<file path="src/rtl/fb_pulse_feeder_if.sv">
// Event/handshake bundle between local logic, the feeder and the
// pulse synchronizer's source side.
interface fb_pulse_feeder_if #(
  parameter int CNT_W = 4
);
  logic             ev_in;
  logic             busy;
  logic             clr_flags;
  logic             req_out;
  logic [CNT_W-1:0] pending;
  logic             overflow;
  logic             ack_err;
  logic             idle;

  modport master (
    output ev_in, busy, clr_flags,
    input  req_out, pending, overflow, ack_err, idle
  );

  modport slave (
    input  ev_in, busy, clr_flags,
    output req_out, pending, overflow, ack_err, idle
  );
endinterface

</file>
<file path="src/rtl/fb_pulse_feeder.sv">
// Source-domain feeder: queues event pulses and replays them one at a
// time into the feedback pulse synchronizer, paced by its busy flag.
module fb_pulse_feeder #(
  parameter int CNT_W  = 4,
  parameter int ACK_TO = 8
) (
  input logic              clkA,
  input logic              resetA,
  fb_pulse_feeder_if.slave fb
);

  typedef enum logic [1:0] {
    IDLE,
    ISSUE,
    WAIT_ACK,
    WAIT_DONE
  } state_t;

  localparam logic [CNT_W-1:0] PMAX = '1;
  localparam logic [CNT_W-1:0] ONE  = CNT_W'(1);
  localparam logic [8:0]      TO_LAST = 9'(ACK_TO - 1);

  state_t           state;
  state_t           stateNxt;
  logic [7:0]       toCnt;
  logic [7:0]       toCntNxt;
  logic [CNT_W-1:0] pend;
  logic [CNT_W-1:0] pendNxt;
  logic             goIssue;
  logic             errSet;
  logic             full;
  logic             inc;
  logic             ovfSet;
  logic             reqQ;
  logic             ovfQ;
  logic             errQ;

  always_comb begin
    stateNxt = state;
    toCntNxt = toCnt;
    goIssue  = 1'b0;
    errSet   = 1'b0;
    unique case (state)
      IDLE: begin
        if (pend != '0 && !fb.busy) begin
          stateNxt = ISSUE;
          goIssue  = 1'b1;
        end
      end
      ISSUE: begin
        stateNxt = WAIT_ACK;
        toCntNxt = '0;
      end
      WAIT_ACK: begin
        if (fb.busy) begin
          stateNxt = WAIT_DONE;
        end else if (({1'b0, toCnt} + 9'd1) >= TO_LAST) begin
          // Give up on this transfer; the event is treated as issued.
          errSet   = 1'b1;
          stateNxt = IDLE;
        end else begin
          toCntNxt = toCnt + 8'd1;
        end
      end
      WAIT_DONE: begin
        if (!fb.busy) stateNxt = IDLE;
      end
      default: stateNxt = IDLE;
    endcase
  end

  // A full queue still accepts when a slot frees up on the same edge.
  always_comb begin
    full    = (pend == PMAX);
    inc     = fb.ev_in && (!full || goIssue);
    ovfSet  = fb.ev_in && full && !goIssue;
    pendNxt = pend;
    if (inc && !goIssue) pendNxt = pend + ONE;
    if (!inc && goIssue) pendNxt = pend - ONE;
  end

  always_ff @(posedge clkA or negedge resetA) begin
    if (!resetA) begin
      state <= IDLE;
      toCnt <= '0;
      pend  <= '0;
      reqQ  <= 1'b0;
      ovfQ  <= 1'b0;
      errQ  <= 1'b0;
    end else begin
      state <= stateNxt;
      toCnt <= toCntNxt;
      pend  <= pendNxt;
      reqQ  <= goIssue;
      ovfQ  <= ovfSet || (ovfQ && !fb.clr_flags);
      errQ  <= errSet || (errQ && !fb.clr_flags);
    end
  end

  assign fb.req_out  = reqQ;
  assign fb.pending  = pend;
  assign fb.overflow = ovfQ;
  assign fb.ack_err  = errQ;
  assign fb.idle     = (state == IDLE) && (pend == '0);

endmodule

</file>
<file path="src/flat_wrapper.sv">
// flat-port wrapper written by rule: the top's interface ports become plain ports
module fb_pulse_feeder_flat 
#(
  parameter int CNT_W  = 4,
  parameter int ACK_TO = 8
)
  (clkA, resetA, fb_ev_in, fb_busy, fb_clr_flags, fb_req_out, fb_pending, fb_overflow, fb_ack_err, fb_idle);
  fb_pulse_feeder_if #(.CNT_W(CNT_W)) fb_i ();
  input logic clkA;
  input logic resetA;
  input wire logic [$bits(fb_i.ev_in)-1:0] fb_ev_in;
  input wire logic [$bits(fb_i.busy)-1:0] fb_busy;
  input wire logic [$bits(fb_i.clr_flags)-1:0] fb_clr_flags;
  output wire logic [$bits(fb_i.req_out)-1:0] fb_req_out;
  output wire logic [$bits(fb_i.pending)-1:0] fb_pending;
  output wire logic [$bits(fb_i.overflow)-1:0] fb_overflow;
  output wire logic [$bits(fb_i.ack_err)-1:0] fb_ack_err;
  output wire logic [$bits(fb_i.idle)-1:0] fb_idle;
  assign fb_i.ev_in = fb_ev_in;
  assign fb_i.busy = fb_busy;
  assign fb_i.clr_flags = fb_clr_flags;
  assign fb_req_out = fb_i.req_out;
  assign fb_pending = fb_i.pending;
  assign fb_overflow = fb_i.overflow;
  assign fb_ack_err = fb_i.ack_err;
  assign fb_idle = fb_i.idle;
  fb_pulse_feeder #(.CNT_W(CNT_W), .ACK_TO(ACK_TO)) u_core (.clkA(clkA), .resetA(resetA), .fb(fb_i));
endmodule
</file>
<file path="config.mk">
export PLATFORM = ihp-sg13g2
export DESIGN_NAME = fb_pulse_feeder_flat
export DESIGN_NICKNAME = d
export VERILOG_FILES = /design/src/rtl/fb_pulse_feeder_if.sv /design/src/rtl/fb_pulse_feeder.sv /design/src/flat_wrapper.sv
export SDC_FILE = /design/constraint.sdc
export NUM_CORES = 1
export LEC_CHECK = 0
export BUFFER_PORTS_ARGS = -buffer_cell sg13g2_buf_2
export CORE_AREA = 18 18 81 84
export DETAILED_ROUTE_END_ITERATION = 7
export DIE_AREA = 0 0 99 102
export PLACE_DENSITY_LB_ADDON = 0.25
export SETUP_SLACK_MARGIN = 0.4
export SYNTH_ARGS = -nofsm -noshare
export SYNTH_HDL_FRONTEND = slang
export SYNTH_SLANG_ARGS = --single-unit
</file>
<file path="constraint.sdc">
create_clock -name clkA -period 2 [get_ports clkA]
set_clock_uncertainty 0.05 [all_clocks]
set_input_delay 0.2 -clock clkA [delete_from_list [all_inputs] [get_ports clkA]]
set_output_delay 0.2 -clock clkA [all_outputs]
set_load 0.005 [all_outputs]
</file>
<file path="ihp-sg13g2_excerpts/config.mk">
# From ihp-sg13g2/config.mk (excerpt)
# A value set with ?= is a default, which the design's own settings replace.
export DONT_USE_CELLS += \
sg13g2_lgcp_1 \
sg13g2_sighold \
sg13g2_slgcp_1 \
sg13g2_dfrbp_2
export IO_PLACER_V ?= Metal2
export IO_PLACER_H ?= Metal3
export MIN_ROUTING_LAYER    ?= Metal2
export MAX_ROUTING_LAYER    ?= Metal5
</file>
<file path="ihp-sg13g2_excerpts/tech.lef">
# From ihp-sg13g2/lef/sg13g2_tech.lef (excerpt)
LAYER Metal2
  TYPE ROUTING ;
  DIRECTION VERTICAL ;
  PITCH 0.48 ;
  WIDTH 0.20 ;
END Metal2
LAYER Metal3
  TYPE ROUTING ;
  DIRECTION HORIZONTAL ;
  PITCH 0.42 ;
  WIDTH 0.20 ;
END Metal3
LAYER Metal4
  TYPE ROUTING ;
  DIRECTION VERTICAL ;
  PITCH 0.48 ;
  WIDTH 0.20 ;
END Metal4
LAYER Metal5
  TYPE ROUTING ;
  DIRECTION HORIZONTAL ;
  PITCH 0.42 ;
  WIDTH 0.20 ;
END Metal5
# From ihp-sg13g2/lef/sg13g2_stdcell.lef (excerpt)
SITE CoreSite
  CLASS CORE ;
  SIZE 0.48 BY 3.78 ;
END CoreSite
</file>
<file path="ihp-sg13g2_excerpts/setRC.tcl">
# From ihp-sg13g2/setRC.tcl (excerpt)
# kohm/um and pF/um, for estimates until the routed wires are extracted.
set_layer_rc -layer Metal2 -resistance 2.53519E-03 -capacitance 1.69121E-04
set_layer_rc -layer Metal3 -resistance 1.54329E-03 -capacitance 1.82832E-04
set_layer_rc -layer Metal4 -resistance 6.31424E-04 -capacitance 1.66454E-04
set_layer_rc -layer Metal5 -resistance 6.84051E-04 -capacitance 8.57431E-05
set_wire_rc -signal -resistance 2.07259E-03 -capacitance 1.73072E-04
set_wire_rc -clock -resistance 2.48603E-03 -capacitance 1.44812E-04
</file>
<file path="ihp-sg13g2_excerpts/cells.lib">
/* An excerpt, not the whole library; the values are those that the flow read. Cells: for some kinds
   of gate, the type with the most total area after synthesis of the first run. Some cells of the
   worst setup path after synthesis of the first run are included. Some of that path's arcs have
   their delay table, with only the index points near the path's slews and loads. Other cells,
   attributes and tables are omitted. */
/* ihp-sg13g2/lib/sg13g2_stdcell_typ_1p20V_25C.lib */
library (sg13g2_stdcell_typ_1p20V_25C) {
  delay_model : table_lookup;
  capacitive_load_unit (1,pf);
  leakage_power_unit : "1pW";
  time_unit : "1ns";
  voltage_unit : "1V";
  input_threshold_pct_fall : 50;
  input_threshold_pct_rise : 50;
  nom_temperature : 25;
  nom_voltage : 1.2;
  output_threshold_pct_fall : 50;
  output_threshold_pct_rise : 50;
  slew_lower_threshold_pct_fall : 20;
  slew_lower_threshold_pct_rise : 20;
  slew_upper_threshold_pct_fall : 80;
  slew_upper_threshold_pct_rise : 80;
  operating_conditions (sg13g2_stdcell_typ_1p20V_25C) {
    process : 1;
    temperature : 25;
    voltage : 1.2;
  }
  lu_table_template (TIMING_DELAY_7x7ds1) {
    variable_1 : input_net_transition;
    variable_2 : total_output_net_capacitance;
  }
  cell (sg13g2_a21oi_1) {
    area : 9.072;
    cell_leakage_power : 114.477;
    pin (Y) {
      direction : "output";
      function : "!((A1*A2)+B1)";
    }
    pin (A1) {
      direction : "input";
      capacitance : 0.00301392;
    }
    pin (A2) {
      direction : "input";
      capacitance : 0.00304949;
    }
    pin (B1) {
      direction : "input";
      capacitance : 0.00287829;
    }
  }
  cell (sg13g2_and2_1) {
    area : 9.072;
    cell_leakage_power : 137.61;
    pin (X) {
      direction : "output";
      function : "(A*B)";
    }
    pin (A) {
      direction : "input";
      capacitance : 0.00254256;
    }
    pin (B) {
      direction : "input";
      capacitance : 0.00253612;
    }
  }
  cell (sg13g2_buf_8) {
    area : 23.5872;
    pin (X) {
      direction : "output";
      function : "A";
      timing () {
        related_pin : "A";
        timing_sense : positive_unate;
        timing_type : combinational;
        cell_rise (TIMING_DELAY_7x7ds1) {
          index_1 ("0.0186, 0.0966, 0.174");
          index_2 ("0.001, 0.1872");
          values ( \
            "0.0558704, 0.128711", \
            "0.0936785, 0.167695", \
            "0.118276, 0.194256" \
          );
        }
      }
    }
    pin (A) {
      direction : "input";
      capacitance : 0.00856578;
    }
  }
  cell (sg13g2_dfrbpq_1) {
    area : 48.9888;
    cell_leakage_power : 510.516;
    pin (Q) {
      direction : "output";
      function : "IQ";
      timing () {
        related_pin : "CLK";
        timing_sense : non_unate;
        timing_type : rising_edge;
        cell_rise (TIMING_DELAY_7x7ds1) {
          index_1 ("0.0186, 0.0966, 0.174");
          index_2 ("0.001, 0.0234");
          values ( \
            "0.156312, 0.221556", \
            "0.193883, 0.259702", \
            "0.219552, 0.28525" \
          );
        }
      }
    }
    pin (CLK) {
      direction : "input";
      capacitance : 0.00276968;
    }
    pin (D) {
      direction : "input";
      capacitance : 0.00141962;
    }
    pin (RESET_B) {
      direction : "input";
      capacitance : 0.00508666;
    }
    ff (IQ,IQN) {
      clear : "RESET_B'";
      clocked_on : "CLK";
      next_state : "D";
    }
  }
  cell (sg13g2_nand4_1) {
    area : 10.8864;
    pin (Y) {
      direction : "output";
      function : "!(A*B*C*D)";
      timing () {
        related_pin : "D";
        timing_sense : negative_unate;
        timing_type : combinational;
        cell_fall (TIMING_DELAY_7x7ds1) {
          index_1 ("0.0186, 0.0966");
          index_2 ("0.001, 0.0234, 0.039");
          values ( \
            "0.0829563, 0.26089, 0.383439", \
            "0.108794, 0.289985, 0.412895" \
          );
        }
      }
    }
    pin (A) {
      direction : "input";
      capacitance : 0.00287103;
    }
    pin (B) {
      direction : "input";
      capacitance : 0.00301034;
    }
    pin (C) {
      direction : "input";
      capacitance : 0.00302907;
    }
    pin (D) {
      direction : "input";
      capacitance : 0.00299934;
    }
  }
  cell (sg13g2_o21ai_1) {
    area : 9.072;
    cell_leakage_power : 126.64;
    pin (Y) {
      direction : "output";
      function : "!((A1+A2)*B1)";
      timing () {
        related_pin : "A2";
        timing_sense : negative_unate;
        timing_type : combinational;
        cell_rise (TIMING_DELAY_7x7ds1) {
          index_1 ("0.0966, 0.174, 0.3294");
          index_2 ("0.001, 0.0234, 0.039");
          values ( \
            "0.0878974, 0.251992, 0.359716", \
            "0.108542, 0.286795, 0.394957", \
            "0.138326, 0.351492, 0.466028" \
          );
        }
      }
    }
    pin (A1) {
      direction : "input";
      capacitance : 0.00337155;
    }
    pin (A2) {
      direction : "input";
      capacitance : 0.0033406;
    }
    pin (B1) {
      direction : "input";
      capacitance : 0.00320963;
    }
  }
  cell (sg13g2_or3_1) {
    area : 12.7008;
    pin (X) {
      direction : "output";
      function : "(A+B+C)";
      timing () {
        related_pin : "A";
        timing_sense : positive_unate;
        timing_type : combinational;
        cell_rise (TIMING_DELAY_7x7ds1) {
          index_1 ("0.0966, 0.174");
          index_2 ("0.001, 0.0234");
          values ( \
            "0.105442, 0.173477", \
            "0.133239, 0.202366" \
          );
        }
      }
    }
    pin (A) {
      direction : "input";
      capacitance : 0.00259423;
    }
    pin (B) {
      direction : "input";
      capacitance : 0.00252763;
    }
    pin (C) {
      direction : "input";
      capacitance : 0.00240308;
    }
  }
}
</file>
# --- Cells and area after synthesis of the first run, for the excerpt's cell types ---
synth_cell_usage:
  columns: ["cell", "n", "total_area_um2"]
  rows:
  - ["dfrbpq_1", 17, 832.8]
  - ["a21oi_1", 10, 90.7]
  - ["o21ai_1", 8, 72.6]
  - ["and2_1", 7, 63.5]
  - ["or3_1", 3, 38.1]
  - ["buf_8", 1, 23.6]
  - ["nand4_1", 1, 10.9]
  - ["types not in the excerpt (12)", 37, 339.3]
  - ["total", 84, 1471.5]

# --- Slew, load and delay along the worst setup path after synthesis of the first run ---
# OpenSTA, ideal clock, no wires.
synth_path_start:
  kind: "reg-to-reg"
  launch_clk_at_ns: 0.0000
synth_arcs:
  columns: ["cell", "arc", "edge_in_out", "input_transition_ns", "output_load_pF", "cell_delay_ns"]
  rows:
  - ["dfrbpq_1", "CLK -> Q", "rise -> rise", 0.0000, 0.0223, 0.2092]
  - ["or3_1", "A -> X", "rise -> rise", 0.0989, 0.0087, 0.1297]
  - ["buf_8", "A -> X", "rise -> rise", 0.0487, 0.0209, 0.0783]
  - ["nand4_1", "D -> Y", "rise -> fall", 0.0253, 0.0145, 0.1924]
  - ["o21ai_1", "A2 -> Y", "fall -> rise", 0.1973, 0.0031, 0.1302]
  - ["a21oi_1", "A2 -> Y", "rise -> fall", 0.0952, 0.0014, 0.0740]
synth_path_end:
  t_arrival_ns: 0.8138
  t_required_ns: 1.8219
  setup_slack_ns: 1.0082

==> metrics.md, run 1 <==
| Metric | Value |
|---|---|
| Routed WL | `between 2 and 2.5 mm` |
| CTS tree | `done` |
| CP peak stage delay | `between 0.15 and 0.2 ns` |
| Post-DR wirelength/cell | `around 21 µm` |
| RSZ-0062 raised after global routing | `no` |
| CP Cell Sequence | `buf_1 -> nor2_1 -> nand2_1 -> nor4_1 -> buf_2` |
| ANT cells | `0` |
| Sequential element share of the synthesized area | `0.566` |
| Worst-Skew Late Latency | `0.18 ns` |
| Initial antenna violation count | `0` |
| Critical path endpoint category | `output pin` |
| Maximum ir drop on the vdd rail | `roughly 3.3 mV` |
| Leakage | `roughly 150 nW` |
| DRC errors left | `0` |
| DRT Pass-1 Iters | `3` |
| Tap cells | `0` |
| Combinational power share | `0.236` |
| Final Max Tran Viols | `0` |
| Largest family of logic cells by synthesized area | `simple AND/OR/NAND/NOR gates` |
| Mux cell area share after synthesis | `0.0247` |
| Worst path required time | `1.75 ns` |
| Sw power | `0.265 mW` |
| Setup tns final | `0 ns` |
| Mapped Cells | `84` |
| Site Rows | `17` |
| Vias in the first global route | `642` |
| Avg Vias per Cell | `5.97` |
| Clock Power Share | `0.129` |
| Initial Util | `0.367` |
| Cell Area, Synth | `between 1000 and 1500 µm²` |
| Yosys cell types | `19` |
| Seq cells post-synth | `17` |
| Int Power | `between 0.7 and 0.8 mW` |
| Post-Place Setup Slack | `0.894 ns` |
| Largest net degree at the start of global routing | `9` |
| Post-placement cell count | `99` |
| Cells on worst reg2reg path | `4` |
| Max-fanout violation count | `0` |
| Largest fanout on the critical path | `8` |
| Actual transition at the worst max-transition pin | `0.243 ns` |
| FF-to-FF Start | `u_core.state[0]$_DFFE_PN0P_` |
| Worst R2R End | `u_core.fb.pending[2]$_DFFE_PN0P_` |
| Max cap viols | `0` |
| Post-synthesis simple-gate area fraction | `0.240` |
| HPWL Detailed | `1.66 mm` |
| Cells on Worst Hold Path | `2` |
| Crit-path leading delay family | `simple AND/OR/NAND/NOR gates` |
| P&R area growth vs syn | `12.0%` |
| Layout Nets | `111` |
| Hold_ws | `roughly 0.12 ns` |
| Via count | `639` |
| Setup Viol. Count Final | `0` |
| Pwr dens | `between 600 and 700 nW/µm²` |
| Compound-Gate Fraction of Synth Area | `0.120` |
| Number of I/O port buffers | `12` |
| CTS Hold Bufs | `0` |
| Iter 0 DRT Violations | `between 40 and 50` |
| Top post-synthesis cells by area | `dfrbpq_1 57%, a21oi_1 6.2%, o21ai_1 4.9%, and2_1 4.3%, inv_1 3.3%` |
| Avg Cell Area, Syn | `around 18 µm²` |
| GRT Overall Usage | `0.0354` |
| Seq pwr share | `0.635` |
| Routability congestion estimate | `0.474` |
| Switching share of power | `0.264` |
| I/O pin total | `13` |
| CTS H-tree lvls | `2` |
| Hold path startpoint | `fb_clr_flags` |
| Hold Path Sink | `u_core.fb.ack_err$_DFF_PN0_` |
| WP data arrival | `roughly 0.94 ns` |
| Non-filler cells, final | `107` |
| Total CTS buffers | `5` |
| CP Class | `flop to output pin` |
| Outcome | `completed` |
| Synth top area share | `0.566` |
| Fin crit period | `roughly 1.2 ns` |
| Fraction of layout cells with a size suffix above 1 | `0.159` |
| Total die area | `10100 µm²` |
| Setup Buffers After CTS | `0` |
| Slew HR | `0.903` |
| First-pass GRT wire length | `3.74 mm` |
| WP buf/inv | `2` |
| Area leader, netlist | `dfrbpq_1` |
| Critical Path Source Type | `flop` |
| Hold Vio Cnt, Final | `0` |
| Root Buffer | `buf_2` |
| Tightest Hold Check Type | `primary input to flop` |
| Sink Count | `17` |
| Clock transition at the registers of the reported paths | `around 0.05 ns` |
| Post-detailed-route count of antenna-violating nets | `0` |
| GRT overflow | `0` |
| Xor and xnor fraction of the mapped netlist area | `0` |
| Die H | `102 µm` |
| Reg2reg setup slack | `0.88 ns` |
| Die X | `99 µm` |
| CP max stage cell | `dfrbpq_1` |
| Max Clk Rate | `0.838 GHz` |
| Yosys warns | `1` |
| Worst Setup Slack, final | `0.807 ns` |
| Final period utilization | `0.596` |
| Syn Nets | `just under 90` |
| Post-CTS sizing | `0` |
| Max Buffers Root-to-Sink | `2` |
| Core ar. | `4010 µm²` |
cell type report:
cell class / count / area (µm²)
Inverter: 9 / 49.0
Timing Repair Buffer: 16 / 138
Clock inverter: 3 / 16.3
Clock buffer: 5 / 45.4
Sequential cell: 17 / 833
Multi-Input combinational cell: 57 / 566
Fill cell: 260 / 2360
metal layers:
metal | wire, µm | track usage | vias to the layer above
Metal5 | 0 | 0 | -
Metal2 | 1210 | 0.0846 | 289
Metal4 | 8 | 0 | 0
Metal1 | - | - | 348
Metal3 | 1070 | 0.0591 | 2
stage by stage:
| stage | total power [mW] | cell area (µm²) | utilization |
|---|---|---|---|
| after detailed placement | 0.879 | 1590 | 0.395 |
| after CTS | 1.01 | 1650 | 0.411 |
| final | 1.00 | 1650 | 0.411 |
| after global placement | 0.879 | 1590 | 0.395 |
| after floorplan | 0.791 | 1470 | - |
| after global routing | 1.07 | 1650 | 0.411 |
logic make-up after synthesis:
group,count (synthesis)
DFF,17
muxes,2
buffers and inverters,10
and+or+nand+nor,36
AOI/OAI and AO/OA,19
how the worst max path moves through the flow:
stage,start,endpoint,slack (ns),cells after the start
global route,u_core.fb.pending[1]$_DFFE_PN0P_,fb_idle,0.69,5
global placement,u_core.state[0]$_DFFE_PN0P_,u_core.fb.pending[2]$_DFFE_PN0P_,0.94,4
detailed placement,fb_busy,u_core.fb.pending[2]$_DFFE_PN0P_,0.89,5
finish,u_core.fb.pending[1]$_DFFE_PN0P_,fb_idle,0.81,5
floorplan,u_core.state[0]$_DFFE_PN0P_,u_core.fb.pending[2]$_DFFE_PN0P_,1.01,5
CTS,u_core.fb.pending[1]$_DFFE_PN0P_,fb_idle,0.80,5
synthesized netlist by cell type (all sizes together):
| cell | number |
|---|---|
| nand4 | 1 |
| and4 | 1 |
| nor3 | 2 |
| a21o | 1 |
| or4 | 2 |
| nand3 | 2 |
| nand2b | 2 |
| buf | 1 |
| and2 | 7 |
| nor4 | 3 |
| and3 | 3 |
| or3 | 3 |
| mux2 | 2 |
| o21ai | 8 |
| inv | 9 |
| nand2 | 5 |
| a21oi | 10 |
| nor2 | 5 |
| dfrbpq | 17 |
state kept, by name (all words and copies together), names as in the netlist:
register and flops:
u_core.fb.pending 4, u_core.fb.ack_err 1, u_core.state 2, u_core.fb.req_out 1, u_core.fb.overflow 1, u_core.toCnt 8
cells in the final DEF, fill, tap and decap left out, drive strengths merged:
master  Yosys  final
buf         1     21
dfrbpq     17     17
inv         9     12
a21oi      10     10
o21ai       8      8
and2        7      7
nor2        5      5
nand2       5      5
or3         3      3
nor4        3      3
and3        3      3
nor3        2      2
nand3       2      2
nand2b      2      2
mux2        2      2
or4         2      2
and4        1      1
a21o        1      1
nand4       1      1
power by group through the flow:
stage          Clock [mW]  Combinational [mW]  Sequential [mW]
4_1_cts             0.135               0.237            0.636
3_5_place_dp            0               0.239            0.640
6_report            0.130               0.237            0.637
3_3_place_gp            0               0.235            0.644
5_1_grt             0.155               0.266            0.645
2_1_floorplan           0               0.148            0.643
worst reg2reg max path: cells and delay by family (launching register included):
kind / cells / stage delay (ns)
AO/OA/AOI/OAI: 2 / 0.22
AND/OR/NAND/NOR: 2 / 0.46
flip-flops: 1 / 0.26
Note: power is estimated with default switching activity, not from simulation.
==> run 2: changes to the inputs <==
clock period = 1 ns   (was 2 ns; I/O delays follow)
==> run 2 against run 1 <==
  * The run now ends with negative setup slack unresolved
  * Routed wire length is 53% higher
  * Cell count is 39% higher
  * Core utilization is 16 points higher
  * Power grew to 2.8 times the previous value
  * Clock power is 110% higher
  * Sequential share of layout area is 13 points lower
  * Design area is 38% higher
  * Sequential cell count stayed put
  * Combinational power grew to 5.4 times the previous value
  * Register-to-register slack worse by 0.90 ns
  * Count of clock-buffer cells in the layout stayed put
  * Largest power group unchanged
==> metrics.md, run 2 (same netlist as run 1, synthesis figures left out) <==
| Metric | Value |
|---|---|
| Failing checks | `negative setup slack` |
| Largest net degree at the start of global routing | `8 (was 9)` |
| Non-filler cells, final | `149 (was 107)` |
| Core ar. | `4010 µm² (unchanged)` |
| Fin crit period | `1.02 ns` |
| Final period utilization | `1.02` |
| Die X | `99 µm (unchanged)` |
| Fraction of layout cells with a size suffix above 1 | `0.423 (was 0.159)` |
| Max Clk Rate | `between 0.9 and 1 GHz` |
| Maximum ir drop on the vdd rail | `8.11 mV (was 3.35 mV)` |
| RSZ-0062 raised after global routing | `yes (was no)` |
| Vias in the first global route | `865 (was 642)` |
| Routed WL | `3.49 mm (was 2.29 mm)` |
| Tap cells | `0 (unchanged)` |
| CTS Hold Bufs | `0 (unchanged)` |
| Worst Setup Slack, final | `-0.0233 ns (was 0.807 ns)` |
| Post-DR wirelength/cell | `23.4 µm (was 21.4 µm)` |
| Max cap viols | `0 (unchanged)` |
| Number of I/O port buffers | `12 (unchanged)` |
| Layout Nets | `153 (was 111)` |
| Max-fanout violation count | `0 (unchanged)` |
| Iter 0 DRT Violations | `114 (was 45)` |
| Leakage | `125 nW (was 151 nW)` |
| Commonest cells after routing, fill and taps aside | `29 x buf_1, 23 x buf_2, 11 x inv_1, 11 x buf_8, 9 x dfrbpq_2 (was 17 x buf_2, 17 x dfrbpq_1, 12 x inv_1)` |
| Clock transition at the registers of the reported paths | `0.06 ns (was 0.05 ns)` |
| Post-placement cell count | `101 (was 99)` |
| I/O pin total | `13 (unchanged)` |
| GRT overflow | `0 (unchanged)` |
| Avg Vias per Cell | `5.93 (was 5.97)` |
| Power after layout | `2.83 mW (was 1.00 mW)` |
| Site Rows | `17 (unchanged)` |
| Critical Path Source Type | `flop (unchanged)` |
| Tightest Hold Check Type | `primary input to flop (unchanged)` |
| P&R area growth vs syn | `54.5% (was 12.0%)` |
| Initial Util | `0.367 (unchanged)` |
| Post-detailed-route count of antenna-violating nets | `0 (unchanged)` |
| Root Buffer | `buf_2 (unchanged)` |
| Die H | `102 µm (unchanged)` |
| Post-layout util | `0.567 (was 0.411)` |
| Actual transition at the worst max-transition pin | `0.191 ns (was 0.243 ns)` |
| Outcome | `finished, violations left (was completed)` |
| DRT Pass-1 Iters | `4 (was 3)` |
| Worst path required time | `1.01 ns (was 1.75 ns)` |
| Initial antenna violation count | `0 (unchanged)` |
| Routability congestion estimate | `0.461 (was 0.474)` |
| GRT Overall Usage | `0.0497 (was 0.0354)` |
| First-pass GRT wire length | `5.28 mm (was 3.74 mm)` |
| ANT cells | `0 (unchanged)` |
| Total CTS buffers | `5 (unchanged)` |
| Largest register FFs | `8 (unchanged)` |
| Worst-Skew Late Latency | `0.20 ns (was 0.18 ns)` |
| Largest fanout on the critical path | `4 (was 8)` |
| CP Class | `flop to flop (was flop to output pin)` |
| WP data arrival | `1.03 ns (was 0.94 ns)` |
| Setup Viol. Count Final | `3 (was 0)` |
| Critical path endpoint category | `flop (was output pin)` |
| CTS H-tree lvls | `2 (unchanged)` |
| Slew HR | `0.924 (was 0.903)` |
| Total die area | `10100 µm² (unchanged)` |
| Post-Place Setup Slack | `0.00206 ns (was 0.894 ns)` |
| Via count | `883 (was 639)` |
| HPWL Detailed | `1.80 mm (was 1.66 mm)` |
| Biggest register | `u_core.toCnt (unchanged)` |
| DRC errors left | `0 (unchanged)` |
| Fillers | `223 (was 260)` |
| Pwr dens | `1250 nW/µm² (was 609 nW/µm²)` |
| CTS tree | `done (unchanged)` |
| Sink Count | `17 (unchanged)` |
| Final Max Tran Viols | `0 (unchanged)` |
| Hold Vio Cnt, Final | `0 (unchanged)` |
| Max Buffers Root-to-Sink | `2 (unchanged)` |
| Most common cell after layout, fill and taps aside | `buf_1` |
-- run 2: per-layer routing --
layer	GRT usage	up-vias	wire (µm)
Metal5	0	-	0
Metal4	0.000470	0	195
Metal3	0.0650	40	1220
Metal2	0.142	407	2080
Metal1	-	436	-
-- run 2: stage by stage --
step / hold WS, ns / instance area [µm²] / TNS (ns)
6_report: 0.00439 / 2270 / -0.0432
4_1_cts: 0.0112 / 2110 / 0
3_5_place_dp: 0.209 / 1630 / 0
3_3_place_gp: 0.207 / 1630 / 0
2_1_floorplan: 0.131 / 1500 / 0
5_1_grt: -0.00322 / 2270 / -0.312
-- run 2: cell type report --
type | instances | area, µm² | area share
clock buffer | 5 | 45.4 | 0.0200
inverter | 9 | 54.4 | 0.0239
multi-input combinational | 57 | 675 | 0.297
timing repair buffer | 58 | 633 | 0.279
clock inverter | 3 | 16.3 | 0.00718
sequential | 17 | 849 | 0.374
-- run 2: where the power goes --
group / total, mW / switching (mW) / internal, mW
clock network: 0.272 / 0.164 / 0.108
registers: 1.29 / 0.112 / 1.18
logic: 1.27 / 0.543 / 0.726
-- run 2: path summary, 6_finish.rpt --
path | startpoint | endpoint | slack (ns) | cells past startpoint
hold / removal | fb_clr_flags | u_core.fb.overflow$_DFF_PN0_ | 0.004 | 2
max in group asynchronous | resetA | u_core.fb.pending[3]$_DFFE_PN0P_ | 0.58 | 2
setup reg to reg | u_core.state[1]$_DFFE_PN0P_ | u_core.fb.pending[1]$_DFFE_PN0P_ | -0.02 | 6
setup / recovery | u_core.state[1]$_DFFE_PN0P_ | u_core.fb.pending[1]$_DFFE_PN0P_ | -0.02 | 6
hold reg to reg | u_core.toCnt[7]$_DFFE_PN0P_ | u_core.toCnt[7]$_DFFE_PN0P_ | 0.23 | 1
min in group asynchronous | resetA | u_core.toCnt[4]$_DFFE_PN0P_ | 0.06 | 1
-- run 2: worst max-delay path: stages, from the launching register on --
cell      delay, ns
dfrbpq_2       0.21
or3_1          0.19
nand4_1        0.07
buf_2          0.12
buf_2          0.10
a21oi_2        0.06
nor4_2         0.09
-- run 2: repair_timing --
item,4_1_cts,5_1_grt
pin swaps,12,12
endpoints found under the setup margin,25,25
hold endpoints to repair,0,1
setup buffers,34,6
gates resized for setup,27,22
==> run 3: changes to the inputs <==
PLACE_DENSITY = 0.66   (was unset)
PLACE_DENSITY_LB_ADDON = unset   (was 0.25)
==> run 3 against run 2 <==
  * The flow now finishes without violations
  * Power is 3.4% lower
  * Combinational power is 8% lower
  * Maximum frequency is 4.5% higher
  * Worst setup slack better by 0.044 ns
  * Critical path depth is 1 lower
  * Clock power hardly changed
  * Via count is 0.57% lower
  * Count of clock-buffer cells in the layout stayed put
==> metrics.md, run 3 (same netlist as run 1, synthesis figures left out) <==
| Metric | Value |
|---|---|
| Clock Power Share | `0.100 (was 0.096)` |
| Total die area | `10100 µm² (unchanged)` |
| Routability congestion estimate | `0.442 (was 0.461)` |
| Largest fanout on the critical path | `5 (was 4)` |
| Max Clk Rate | `1.02 GHz (was 0.977 GHz)` |
| Reg2reg setup slack | `0.02 ns (was -0.02 ns)` |
| DRC errors left | `0 (unchanged)` |
| Iter 0 DRT Violations | `87 (was 114)` |
| Pwr dens | `1200 nW/µm² (was 1250 nW/µm²)` |
| Actual transition at the worst max-transition pin | `0.237 ns (was 0.191 ns)` |
| Die X | `99 µm (unchanged)` |
| Outcome | `completed (was finished, violations left)` |
| Commonest cells after routing, fill and taps aside | `32 x buf_1, 21 x buf_2, 10 x inv_1 (was 29 x buf_1, 23 x buf_2, 11 x inv_1, 11 x buf_8, 9 x dfrbpq_2)` |
| CP Cell Sequence | `or3_1 -> buf_2 -> o21ai_1 -> and3_1 -> o21ai_1 (was or3_1 -> nand4_1 -> buf_2 -> buf_2 -> a21oi_2 -> nor4_2)` |
| Site Rows | `17 (unchanged)` |
| Post-DR wirelength/cell | `22.8 µm (was 23.4 µm)` |
| Initial antenna violation count | `0 (unchanged)` |
| WP data arrival | `1.01 ns (was 1.03 ns)` |
| Max-fanout violation count | `0 (unchanged)` |
| CTS tree | `done (unchanged)` |
| HPWL Detailed | `1.85 mm (was 1.80 mm)` |
| CP Class | `flop to flop (unchanged)` |
| RSZ-0062 raised after global routing | `yes (unchanged)` |
| Post-layout util | `0.567 (about the same)` |
| Slew HR | `0.905 (was 0.924)` |
| Routed WL | `3.42 mm (was 3.49 mm)` |
| Sink Count | `17 (unchanged)` |
| Hold Vio Cnt, Final | `0 (unchanged)` |
| Critical path endpoint category | `flop (unchanged)` |
| Int Power | `1.97 mW (was 2.02 mW)` |
| Final period utilization | `0.980 (was 1.02)` |
| Hold path startpoint | `fb_clr_flags (unchanged)` |
| Via count | `878 (was 883)` |
| Hold_ws | `0.0105 ns (was 0.00439 ns)` |
| CTS Hold Bufs | `1 (was 0)` |
| Seq pwr share | `0.471 (was 0.456)` |
| Max cap viols | `0 (unchanged)` |
| Clock transition at the registers of the reported paths | `0.07 ns (was 0.06 ns)` |
| ANT cells | `0 (unchanged)` |
| Post-detailed-route count of antenna-violating nets | `0 (unchanged)` |
| Vias in the first global route | `766 (was 865)` |
| Setup crit start | `u_core.state[0]$_DFFE_PN0P_ (was u_core.state[1]$_DFFE_PN0P_)` |
| Maximum ir drop on the vdd rail | `11.1 mV (was 8.11 mV)` |
| Layout Nets | `154 (was 153)` |
| Combinational power share | `0.429 (was 0.448)` |
| I/O pin total | `13 (unchanged)` |
| Tap cells | `0 (unchanged)` |
| Power after layout | `2.74 mW (was 2.83 mW)` |
| Fraction of layout cells with a size suffix above 1 | `0.380 (was 0.423)` |
| Largest net degree at the start of global routing | `9 (was 8)` |
| Number of I/O port buffers | `12 (unchanged)` |
| GRT Overall Usage | `0.0461 (was 0.0497)` |
| Sw power | `0.770 mW (was 0.818 mW)` |
| Avg Vias per Cell | `5.85 (was 5.93)` |
| Largest register FFs | `8 (unchanged)` |
| Hold Path Sink | `u_core.fb.overflow$_DFF_PN0_ (unchanged)` |
| P&R area growth vs syn | `54.4% (was 54.5%)` |
| Max Buffers Root-to-Sink | `2 (unchanged)` |
| DRT Pass-1 Iters | `4 (unchanged)` |
| Die H | `102 µm (unchanged)` |
| Leakage | `126 nW (was 125 nW)` |
| GRT overflow | `0 (unchanged)` |
| CP most frequent cell | `o21ai_1 (was buf_2)` |
| Worst path required time | `1.03 ns (was 1.01 ns)` |
| Cells on Worst Hold Path | `2 (unchanged)` |
| Switching share of power | `0.281 (was 0.289)` |
| Tightest Hold Check Type | `primary input to flop (unchanged)` |
| Worst R2R End | `u_core.fb.pending[0]$_DFFE_PN0P_ (was u_core.fb.pending[1]$_DFFE_PN0P_)` |
| Initial Util | `0.367 (unchanged)` |
| First-pass GRT wire length | `4.90 mm (was 5.28 mm)` |
| Core ar. | `4010 µm² (unchanged)` |
| FF-to-FF Start | `u_core.state[0]$_DFFE_PN0P_ (was u_core.state[1]$_DFFE_PN0P_)` |
| Total CTS buffers | `5 (unchanged)` |
| Biggest register | `u_core.toCnt (unchanged)` |
| CP peak stage delay | `0.21 ns (about the same)` |
| Worst-Skew Late Latency | `0.19 ns (was 0.20 ns)` |
| Critical Path Source Type | `flop (unchanged)` |
| CTS H-tree lvls | `2 (unchanged)` |
| Cells on worst reg2reg path | `5 (was 6)` |
| Most common cell after layout, fill and taps aside | `buf_1 (unchanged)` |
| CP max stage cell | `dfrbpq_2 (unchanged)` |
| Setup Viol. Count Final | `0 (was 3)` |
| Fin crit period | `0.980 ns (was 1.02 ns)` |
| Fillers | `218 (was 223)` |
| Final Max Tran Viols | `0 (unchanged)` |
| Root Buffer | `buf_2 (unchanged)` |
## run 3: changes by cell type in the layout (fill, tap and decap cells not counted), moves of 2 or more
cell and delta:
buf_1 +3, a21oi_1 +2, a21oi_2 -2, buf_2 -2, buf_8 -2
## run 3: routing by layer
layer | track usage | wire [µm] | vias up
Metal2 | 0.127 | 1870 | 397
Metal4 | 0 | 234 | 0
Metal5 | 0 | 0 | -
Metal1 | - | - | 438
Metal3 | 0.0635 | 1310 | 43
## run 3: how the worst max path moves through the flow
stage	to	slack (ns)	cells past startpoint
after floorplan	u_core.fb.pending[2]$_DFFE_PN0P_	0.06	5
after CTS	u_core.fb.pending[0]$_DFFE_PN0P_	0.06	5
after global placement	u_core.fb.pending[2]$_DFFE_PN0P_	0.06	4
final	u_core.fb.pending[0]$_DFFE_PN0P_	0.02	5
after detailed placement	u_core.fb.pending[2]$_DFFE_PN0P_	0.05	4
after global routing	u_core.fb.pending[2]$_DFFE_PN0P_	-0.06	6
## run 3: layout make-up
class	count	area, µm²	area share
Clock buffer	5	45.4	0.0200
Inverter	9	56.2	0.0248
Sequential cell	17	847	0.373
Multi-Input combinational cell	57	655	0.288
Timing Repair Buffer	59	651	0.287
Clock inverter	3	16.3	0.00719
## run 3: power groups by stage
stage          clock [mW]  combinational (mW)  sequential (mW)
2_1_floorplan           0               0.301             1.31
3_3_place_gp            0               0.467             1.32
3_5_place_dp            0               0.473             1.32
4_1_cts             0.281               0.738             1.28
5_1_grt             0.309                1.26             1.31
6_report            0.274                1.17             1.29
## run 3: what timing repair did
item | CTS | global route
resized for setup | 17 | 22
hold endpoints to repair | 1 | 1
gates cloned | 0 | 0
pin swaps | 9 | 11
setup endpoints to repair | 25 | 25
setup buffers | 20 | 15
## run 3: critical path, delay by kind of cell (launching register included)
family,cells,cell delay (ns)
AO/OA/AOI/OAI,2,0.17
buffers and inverters,1,0.11
flip-flops,1,0.21
AND/OR/NAND/NOR,2,0.31
## run 3: metrics by stage
| stage | cells | area [µm²] | worst slack [ns] | setup TNS [ns] |
|---|---|---|---|---|
| 6_report | 150 | 2270 | 0.0204 | 0 |
| 4_1_cts | 135 | 1970 | 0.0588 | 0 |
| 3_3_place_gp | 105 | 1660 | 0.0567 | 0 |
| 3_5_place_dp | 106 | 1670 | 0.0463 | 0 |
| 5_1_grt | 150 | 2270 | -0.0577 | -0.137 |
| 2_1_floorplan | 84 | 1500 | 0.0617 | 0 |
